===== config.mk =====
export PLATFORM = asap7
export DESIGN_NAME = demux_1to8_tdm
export DESIGN_NICKNAME = d
export VERILOG_FILES = /design/src/rtl/demux_1to8_tdm.sv
export SDC_FILE = /design/constraint.sdc
export NUM_CORES = 1
export LEC_CHECK = 0
export BUFFER_PORTS_ARGS = -buffer_cell BUFx3_ASAP7_75t_R
export CAP_MARGIN = 20
export CORE_ASPECT_RATIO = 0.75
export CORE_UTILIZATION = 30
export CORNER = BC
export CTS_BUF_LIST = BUFx4_ASAP7_75t_R
export DETAILED_ROUTE_END_ITERATION = 10
export PLACE_DENSITY = 0.54
export SLEW_MARGIN = 5
export SYNTH_ARGS = -nofsm -noshare
export SYNTH_HDL_FRONTEND = slang
export SYNTH_SLANG_ARGS = --single-unit

===== constraint.sdc =====
# times in ps, capacitances in fF
create_clock -name clk -period 180 [get_ports clk]
set_clock_uncertainty 15 [all_clocks]
set_input_delay 9 -clock clk [delete_from_list [all_inputs] [get_ports clk]]
set_output_delay 9 -clock clk [all_outputs]
set_load 1 [all_outputs]

===== src/rtl/demux_1to8_tdm.sv =====
// 1:8 time-division demultiplexer: collects eight serialized nibbles per
// frame into shadow storage and commits them to y1..y8 in one cycle.
module demux_1to8_tdm (
    input  logic       clk,
    input  logic       rst,
    input  logic [3:0] din,
    input  logic       din_valid,
    input  logic       frame_start,
    output logic [3:0] y1,
    output logic [3:0] y2,
    output logic [3:0] y3,
    output logic [3:0] y4,
    output logic [3:0] y5,
    output logic [3:0] y6,
    output logic [3:0] y7,
    output logic [3:0] y8,
    output logic [2:0] sel,
    output logic       busy,
    output logic       frame_done,
    output logic       frame_err
);

    typedef enum logic {
        IDLE,
        RECV
    } state_t;

    state_t     state;
    state_t     state_next;
    logic [2:0] cnt;
    logic [2:0] cnt_next;
    logic [3:0] shadow [8];

    logic       load_first;
    logic       store;
    logic       commit;
    logic       restart;

    always_ff @(posedge clk) begin
        if (rst) begin
            state <= IDLE;
            cnt   <= 3'd0;
        end else begin
            state <= state_next;
            cnt   <= cnt_next;
        end
    end

    always_comb begin
        state_next = state;
        cnt_next   = cnt;
        load_first = 1'b0;
        store      = 1'b0;
        commit     = 1'b0;
        restart    = 1'b0;
        unique case (state)
            IDLE: begin
                // data without frame_start is stray and dropped here
                if (din_valid && frame_start) begin
                    load_first = 1'b1;
                    cnt_next   = 3'd1;
                    state_next = RECV;
                end
            end
            RECV: begin
                if (din_valid) begin
                    if (frame_start) begin
                        restart    = 1'b1;
                        load_first = 1'b1;
                        cnt_next   = 3'd1;
                    end else if (cnt == 3'd7) begin
                        commit     = 1'b1;
                        cnt_next   = 3'd0;
                        state_next = IDLE;
                    end else begin
                        store    = 1'b1;
                        cnt_next = cnt + 3'd1;
                    end
                end
            end
            default: begin
                state_next = IDLE;
                cnt_next   = 3'd0;
            end
        endcase
    end

    always_ff @(posedge clk) begin
        if (rst) begin
            for (int i = 0; i < 8; i++) begin
                shadow[i] <= 4'h0;
            end
        end else if (load_first) begin
            shadow[0] <= din;
        end else if (store) begin
            shadow[cnt] <= din;
        end
    end

    // the eighth nibble bypasses shadow so the commit lands on its own edge
    always_ff @(posedge clk) begin
        if (rst) begin
            y1 <= 4'h0;
            y2 <= 4'h0;
            y3 <= 4'h0;
            y4 <= 4'h0;
            y5 <= 4'h0;
            y6 <= 4'h0;
            y7 <= 4'h0;
            y8 <= 4'h0;
        end else if (commit) begin
            y1 <= shadow[0];
            y2 <= shadow[1];
            y3 <= shadow[2];
            y4 <= shadow[3];
            y5 <= shadow[4];
            y6 <= shadow[5];
            y7 <= shadow[6];
            y8 <= din;
        end
    end

    always_ff @(posedge clk) begin
        if (rst) begin
            frame_done <= 1'b0;
            frame_err  <= 1'b0;
        end else begin
            frame_done <= commit;
            frame_err  <= restart;
        end
    end

    assign sel  = cnt;
    assign busy = (state == RECV);

endmodule


==> reports/metrics.csv, run 1 <==
stage,metric,value,unit
worst_setup_path,path_class,reg -> reg,
die,die_w,15.3,µm
worst_setup_path,cp_data_arrival_time,211,ps
logic_synthesis,synth_fa_ha_area_frac,0,
sta,rsz0062_at_grt,yes,
die,ios,46,
layout,diodes,0,
route,dr_wl_m3,328,µm
route,vias,2887,
min_path,hold_path.class,in -> reg,
logic_synthesis,synth_top_area_cell,DFFHQNx1,
logic_synthesis,async_flop_share,0,
cts,clk_latency,45,ps
logic_synthesis,avgSynthCellArea,0.129,µm²
die,die_h,12.0,µm
sta,drv_slew,0,
route,drc,0,
flow_run,maxCapViolations,0,
die,placementRows,36,
sta,timing.hold.ws,2.17,ps
pwr,p_leak,35.1,nW
logic_synthesis,ys_warn_count,1,
cts,tritoncts,done,
route,m4_length,77,µm
sta,finalCriticalPeriod,188,ps
logic_synthesis,synth-simple-area-share,0.161,
route,dr.pass1.iters,4,
global_route,grt_pass1_wl,1230,µm
die,core_area,129,µm²
route,ant_nets,0,
logic_synthesis,synth_cell_type_count,20,
cts,clkTransAtPathRegs,16,ps
logic_synthesis,yosysSeqAreaShare,0.485,
cts,clock-sinks,66,
global_route,grt_usage,0.0545,
logic_synthesis,synth-xor-area-share,0,
logic_synthesis,syn_inst,308,
place,gp_congestion,0.518,
layout,finalNetCount,398,
sta,slew-limit-headroom,0.740,
route,detail_route.vias_per_cell,6.18,
sta,max_freq,5.33,GHz
place,place_hpwl,501,µm
route,routed_wl,796,µm
sta,setup_ws,-7.69,ps
place,post-place-ws,-11.6,ps
logic_synthesis,synth_top_cells_by_area,"DFFHQNx1 (48%), OA211x2 (18%), NAND2x1 (11%)",
logic_synthesis,synth_top_area_share,0.485,
worst_setup_path,worstPathRequired,203,ps
logic_synthesis,post-synth-top-count-cell,INVx1,
route,routed.top_layer,M5,
worst_setup_path,end_kind,register,
logic_synthesis,synth_compound_area_frac,0.225,
logic_synthesis,synth_flop_cell,DFFHQNx1,
logic_synthesis,ys_seq_elements,66,
route,post_drt_wl_per_cell,1.70,µm
worst_setup_path,start_kind,register,
logic_synthesis,syn_area,39.7,µm²
sta,setup_viol,36,
worst_setup_path,worstPathMaxFanout,28,
pwr,pwr_density_cell,20000,mW/mm²
cts,cts_buffers,9,
die,dieArea,183,µm²
logic_synthesis,synth_comb_area_leader,compound AO/OA/AOI/OAI gates,
layout,fill_cells,660,
global_route,grt_max_degree,44,
cts,cts-root-buf,BUFx4,
run_status,status,finished with violations,
global_route,grt_pass1_vias,2476,
sta,fin_setup_tns,-127,ps
run_status,violations,negative setup slack,
die,initial_core_util,0.309,
logic_synthesis,synth_common_cells,"INVx1 (70), DFFHQNx1 (66), OA211x2 (62)",
layout,syn2layout_area_growth,25.6,%
layout,drive_above_1_share,0.461,
place,io_buffers,45,
cts,cts-htree-levels,3,
route,drtIter0Drc,122,
logic_synthesis,syn_nets,316,
sta,hold_viol,0,
sta,period_share,1.04,
cts,cts_buffer_depth,2,
sta,tightestPinTransition,83.2,ps
global_route,grt.overflow.total,0,
route,m2Wirelength,364,µm
pwr,ir_drop,4.61,mV
## per-stage QoR
| step | power, W | instance area (µm²) | utilization | instances |
|---|---|---|---|---|
| finish | 0.000995 | 49.8 | 0.388 | 467 |
| global route | 0.00102 | 49.8 | 0.388 | 467 |
| CTS | 0.000996 | 49.3 | 0.384 | 464 |
| detailed placement | 0.000628 | 45.6 | 0.355 | 421 |
| global placement | 0.000628 | 45.6 | 0.355 | 421 |
| floorplan | 0.000610 | 39.8 | - | 308 |
## repair_timing
item	in CTS	in global routing
cloned	1	1
endpoints found under the hold margin	38	0
hold buffers	23	0
pin swaps	4	14
endpoints found under the setup margin	35	46
setup buffers	3	2
gates resized for setup	5	6
## metal layers
layer | vias up | GRT usage
M7 | - | 0
M6 | 0 | 0
M5 | 0 | 0.0181
M4 | 32 | 0.0263
M3 | 156 | 0.0897
M2 | 1530 | 0.136
M1 | 1169 | -
## final cells by class
class / instances / area (µm²) / area share
Clock inverter: 3 / 0.190 / 0.00380
Tap cell: 72 / 2.10 / 0.0421
Inverter: 70 / 3.09 / 0.0620
Clock buffer: 13 / 1.33 / 0.0266
Multi-Input combinational cell: 150 / 15.5 / 0.310
Timing Repair Buffer: 93 / 8.41 / 0.169
Sequential cell: 66 / 19.3 / 0.386
## where the power goes
| group | switching, W | total [W] | internal (W) |
|---|---|---|---|
| Sequential | 0.00000227 | 0.000559 | 0.000557 |
| Combinational | 0.0000349 | 0.0000656 | 0.0000307 |
| Clock | 0.000193 | 0.000370 | 0.000177 |
| Total | 0.000230 | 0.000995 | 0.000765 |
## flip-flops by register name, indices dropped and copies added, names as in the netlist
register / cells
shadow: 28
y1: 4
y2: 4
y3: 4
y4: 4
y5: 4
y6: 4
y7: 4
y8: 4
sel: 3
busy: 1
frame_done: 1
frame_err: 1
## critical path: stages (launching register included)
cell and delay (ps):
DFFHQNx1 38, OR2x2 20, OR5x2 44, BUFx12f 21, NAND2x1 12, OA211x2 20
## logic make-up (layout without fill, tap and decap cells)
family	count (synthesis)	after routing
flops	66	66
simple gates	71	71
compound gates	79	79
buf+inv	92	179
## cell usage in the layout (no fill, tap or decap)
master	count
AND3x1	1
AND4x1	1
AO21x1	13
AOI211x1	2
AOI21x1	1
BUFx12f	1
BUFx2	25
BUFx3	59
BUFx4	13
BUFx6f	8
DFFHQNx1	65
DFFHQNx2	1
INVx1	69
INVx2	2
INVx3	2
NAND2x1	46
NAND2x2	2
NOR2x1	4
OA211x2	62
OA21x2	1
OR2x2	5
OR3x1	4
OR4x1	4
OR5x1	3
OR5x2	1
## final timing paths
check	from	to	slack (ps)	cells past startpoint
worst max-delay path	busy	y2[1]	-8	5
worst max register to register	busy	y2[1]	-8	5
worst min register to register	shadow[0][2]	y1[2]	34	2
worst min-delay path	frame_start	sel[0]	2	4
(Power assumes the default switching activity.)
==> run 2, diff against run 1 <==
- ABC_AREA: default -> 1
==> reports/metrics.csv, run 2 <==
stage,metric,value,unit
global_route,grt_max_degree,30,
sta,rsz0062_at_grt,no,
layout,largest_register_ffs,28,
logic_synthesis,yosysSeqAreaShare,0.440,
worst_setup_path,r2r_start,sel[0],
worst_setup_path,start_kind,register,
layout,regMostFlops,shadow,
die,die_w,15.9,µm
cts,cts-root-buf,BUFx4,
layout,diodes,0,
cts,clock-sinks,66,
cts,clk_latency,47,ps
route,m4_length,62,µm
die,core_area,142,µm²
die,dieArea,199,µm²
sta,finalCriticalPeriod,173,ps
cts,clkTransAtPathRegs,18,ps
sta,drv_slew,0,
worst_setup_path,end_kind,register,
route,ant_nets,0,
logic_synthesis,syn_area,43.8,µm²
route,vias,2684,
min_path,hold_path.class,in -> reg,
route,m2Wirelength,364,µm
route,drc,0,
logic_synthesis,synth_top_area_share,0.440,
logic_synthesis,synth_common_cells,"DFFHQNx1 (66), INVx1 (38), AOI211x1 (31), OAI21x1 (31), AND3x1 (30)",
worst_setup_path,path_class,reg -> reg,
layout,drive_above_1_share,0.334,
layout,syn2layout_area_growth,21.2,%
die,placementRows,38,
pwr,p_leak,32.1,nW
global_route,grt_pass1_vias,2638,
cts,cts-htree-levels,3,
route,post_drt_wl_per_cell,1.72,µm
logic_synthesis,syn_inst,288,
worst_setup_path,critPathMostFrequentCell,OAI21x1,
worst_setup_path,path_buf_inv,2,
route,dr_wl_m3,321,µm
cts,cts_buffers,9,
layout,finalNetCount,374,
pwr,pwr_density_cell,19400,mW/mm²
sta,hold_viol,0,
sta,max_freq,5.80,GHz
worst_setup_path,ff2ff_path_depth,6,
worst_setup_path,path_cells,BUFx3 > AND2x2 > INVx1 > OAI21x1 > NAND2x1 > OAI21x1,
worst_setup_path,worstPathRequired,201,ps
min_path,holdPathEnd,shadow[0][0],
logic_synthesis,async_flop_share,0,
die,initial_core_util,0.307,
route,routed_wl,768,µm
worst_setup_path,worstPathMaxFanout,5,
logic_synthesis,synth_top_cells_by_area,"DFFHQNx1 (44%), AOI211x1 (12%), NAND3x1 (9.2%)",
min_path,min_path_cells,5,
logic_synthesis,synth_flop_cell,DFFHQNx1,
global_route,grt.overflow.total,0,
cts,cts_buffer_depth,2,
die,ios,46,
pwr,ir_drop,4.30,mV
min_path,hold_path.startpoint,din[0],
logic_synthesis,post-synth-top-count-cell,DFFHQNx1,
sta,fin_setup_tns,0,ps
logic_synthesis,syn_nets,296,
logic_synthesis,ys_seq_elements,66,
sta,slew-limit-headroom,0.781,
layout,layout_common_cells,"DFFHQNx1 (66), BUFx3 (61), INVx1 (38)",
sta,period_share,0.959,
cts,tritoncts,done,
global_route,grt_usage,0.0508,
logic_synthesis,ys_warn_count,1,
place,place_hpwl,571,µm
route,detail_route.vias_per_cell,6.00,
route,dr.pass1.iters,3,
logic_synthesis,synth_top_area_cell,DFFHQNx1,
worst_setup_path,r2r_end,shadow[0][3],
place,io_buffers,45,
worst_setup_path,cpLargestDelayFamily,flip-flops,
layout,fill_cells,689,
flow_run,maxCapViolations,0,
route,drtIter0Drc,41,
worst_setup_path,cp_data_arrival_time,194,ps
worst_setup_path,critPathSlowestCell,DFFHQNx1,
run_status,status,completed,
layout,fin_util,0.373,
logic_synthesis,synth_cell_type_count,23,
worst_setup_path,ff2ff_setup_slack,7,ps
die,die_h,12.5,µm
sta,setup_viol,0,
layout,final_common_cell,DFFHQNx1,
worst_setup_path,critPathMaxStageDelay,55,ps
place,gp_congestion,0.535,
sta,tightestPinTransition,70.2,ps
logic_synthesis,avgSynthCellArea,0.152,µm²
global_route,grt_pass1_wl,1270,µm
-- run 2: changes by cell type after synthesis, moves of 5 or more --
cell / delta
OA211x2: -62
NAND2x1: -40
INVx1: -32
OAI21x1: +31
AND3x1: +29
AOI211x1: +29
NAND3x1: +25
AO21x1: -6
BUFx2: -6
NOR2x1: +5
OR2x2: -5
-- run 2: where the power goes --
group,internal (W),switching (W)
clock,0.000147,0.000235
sequential,0.000556,0.00000532
combinational,0.0000319,0.0000560
-- run 2: tightest hold or removal path, stage by stage --
cell     delay [ps]
BUFx2            11
BUFx3            11
BUFx2            23
NAND2x1          16
OAI21x1           6
-- run 2: worst max path at each step --
stage          startpoint            to  depth (start not counted)
3_5_place_dp         busy         y8[3]                          7
2_1_floorplan        busy         y1[2]                          7
3_3_place_gp         busy         y8[3]                          7
6_report           sel[0]  shadow[0][3]                          6
5_1_grt              busy         y8[2]                          7
4_1_cts              busy         y8[2]                          7
-- run 2: cell families (layout without fill, tap and decap cells) --
logic type,Yosys count,after routing,share of synthesized area
AND/OR/NAND/NOR,81,81,0.218
AO/OA/AOI/OAI,75,75,0.236
flip-flops,66,66,0.440
buffers and inverters,66,149,0.107
-- run 2: repair_timing --
item | 4_1_cts | 5_1_grt
endpoints found under the setup margin | 0 | 2
gates resized for setup | 0 | 2
hold buffers | 21 | 0
hold endpoints to repair | 66 | 0
setup buffers | 0 | 4
-- run 2: area by class of cell --
class                   instances  area, µm²  share of cell area
flip-flops and latches         66       19.2               0.363
multi-input cells             156       19.8               0.374
well taps                      76       2.22              0.0418
inverters                      43       1.97              0.0371
clock inverters                 7      0.860              0.0162
repair buffers                 90       8.00               0.151
clock buffers                   9      0.919              0.0173
-- run 2: routing by layer --
layer,part of all wire,GRT usage,vias to the layer above
M1,-,-,1118
M2,0.47,0.128,1431
M3,0.42,0.0837,106
M4,0.081,0.0266,29
M5,0.025,0.0128,0
M6,0,0,0
M7,0,0,-
-- run 2: stage by stage --
stage | hold slack [ps] | worst slack (ps) | instances | area (µm²) | power [W]
2_1_floorplan | -5.99 | 6.22 | 288 | 43.8 | 0.000643
3_5_place_dp | 8.79 | 6.00 | 406 | 49.2 | 0.000660
6_report | 2.41 | 7.46 | 447 | 53.1 | 0.00103
4_1_cts | 1.51 | 0.950 | 443 | 52.5 | 0.00104
5_1_grt | 2.77 | 2.53 | 447 | 53.1 | 0.00106
3_3_place_gp | 9.00 | 7.72 | 406 | 49.2 | 0.000660
==> run 3, diff against run 2 <==
- CTS_BUF_LIST: BUFx4_ASAP7_75t_R -> BUFx4_ASAP7_75t_R BUFx8_ASAP7_75t_R
==> reports/metrics.csv, run 3 (synthesis gave the netlist of run 2 again) <==
stage,metric,value,unit
route,post_drt_wl_per_cell,1.72,µm
worst_setup_path,worstPathRequired,201,ps
worst_setup_path,path_cells,BUFx3 > AND2x2 > INVx1 > OAI21x1 > NAND2x1 > OAI21x1,
sta,setup_viol,0,
pwr,pwr_density_cell,19800,mW/mm²
layout,regMostFlops,shadow,
worst_setup_path,worstPathMaxFanout,5,
worst_setup_path,critPathMaxStageDelay,55,ps
route,m2Wirelength,366,µm
die,core_area,142,µm²
layout,fill_cells,691,
route,drtIter0Drc,44,
worst_setup_path,worst-path-stages,6,
sta,drv_slew,0,
worst_setup_path,critPathMostFrequentCell,OAI21x1,
layout,fin_util,0.373,
layout,diodes,0,
sta,finalCriticalPeriod,173,ps
route,routed_wl,769,µm
die,die_h,12.5,µm
worst_setup_path,ff2ff_path_depth,6,
min_path,min_path_cells,5,
sta,rsz0062_at_grt,no,
sta,period_share,0.959,
route,drc,0,
route,ant_nets,0,
worst_setup_path,start_kind,register,
place,place_hpwl,571,µm
cts,clock-sinks,66,
cts,cts_buffer_depth,2,
cts,cts-root-buf,BUFx4,
layout,largest_register_ffs,28,
layout,drive_above_1_share,0.334,
global_route,grt_max_degree,30,
route,dr_wl_m3,321,µm
layout,seq_area,19.2,µm²
pwr,power,0.00105,W
global_route,grt.overflow.total,0,
place,io_buffers,45,
worst_setup_path,path_class,reg -> reg,
worst_setup_path,cp_data_arrival_time,194,ps
sta,max_freq,5.79,GHz
layout,multiInputGateArea,19.8,µm²
route,m4_length,62,µm
global_route,grt_pass1_vias,2633,
layout,layout_common_cells,"DFFHQNx1 (66), BUFx3 (61), INVx1 (38)",
global_route,grt_usage,0.0508,
sta,hold_viol,0,
pwr,ir_drop,4.23,mV
worst_setup_path,cpLargestDelayFamily,flip-flops,
route,dr.pass1.iters,3,
die,initial_core_util,0.307,
cts,cts_buffers,9,
flow_run,maxCapViolations,0,
cts,tritoncts,done,
cts,clk_latency,46,ps
run_status,status,completed,
route,detail_route.vias_per_cell,6.00,
layout,final_cell_count_no_fill,447,
die,dieArea,199,µm²
place,place_inst,406,
global_route,grt_pass1_wl,1270,µm
cts,clkTransAtPathRegs,18,ps
sta,fin_setup_tns,0,ps
sta,tightestPinTransition,72.5,ps
place,gp_congestion,0.535,
sta,slew-limit-headroom,0.773,
cts,cts-htree-levels,3,
pwr,p_leak,32.2,nW
min_path,hold_path.class,in -> reg,
die,ios,46,
worst_setup_path,end_kind,register,
layout,syn2layout_area_growth,21.5,%
die,placementRows,38,
worst_setup_path,critPathSlowestCell,DFFHQNx1,
route,vias,2681,
worst_setup_path,path_buf_inv,2,
die,die_w,15.9,µm
layout,finalNetCount,374,
layout,final_common_cell,DFFHQNx1,
run 3: per-layer routing:
layer | vias to the layer above | share of wire | global-route usage
M1 | 1118 | - | -
M2 | 1427 | 0.48 | 0.128
M3 | 105 | 0.42 | 0.0837
M4 | 31 | 0.081 | 0.0266
M5 | 0 | 0.025 | 0.0128
M6 | 0 | 0 | 0
M7 | - | 0 | 0
run 3: worst min-delay path, stage by stage:
cell and delay [ps]:
BUFx2 11, BUFx3 11, BUFx2 24, NAND2x1 16, OAI21x1 6
run 3: where the power goes:
| part | internal (W) | switching [W] | total, W |
|---|---|---|---|
| Clock | 0.000170 | 0.000234 | 0.000404 |
| Combinational | 0.0000319 | 0.0000560 | 0.0000880 |
| Sequential | 0.000556 | 0.00000532 | 0.000561 |
| Total | 0.000758 | 0.000295 | 0.00105 |
run 3: repair_timing:
item                                    4_1_cts  5_1_grt
endpoints found under the hold margin        66        0
resized for setup                             0        2
endpoints found under the setup margin        0        2
hold buffers                                 21        0
setup buffers                                 0        4
run 3: final timing paths:
path	from	to	slack, ps
hold / removal	din[0]	shadow[0][0]	3
hold reg to reg	shadow[6][3]	shadow[6][3]	20
setup / recovery	sel[0]	shadow[0][3]	7
setup reg to reg	sel[0]	shadow[0][3]	7
run 3: final cells by class:
type	count	share of cell area
multi-input cells	156	0.373
flip-flops and latches	66	0.362
repair buffers	90	0.151
well taps	76	0.0417
inverters	43	0.0370
clock buffers	10	0.0206
clock inverters	6	0.0151
run 3: stage by stage:
stage	hold WS [ps]	instance area, µm²	setup slack [ps]
finish	2.72	53.2	7.30
detailed placement	8.79	49.2	6.00
global route	2.77	53.2	2.53
CTS	1.51	52.7	0.950
global placement	9.00	49.2	7.72
floorplan	-5.99	43.8	6.22
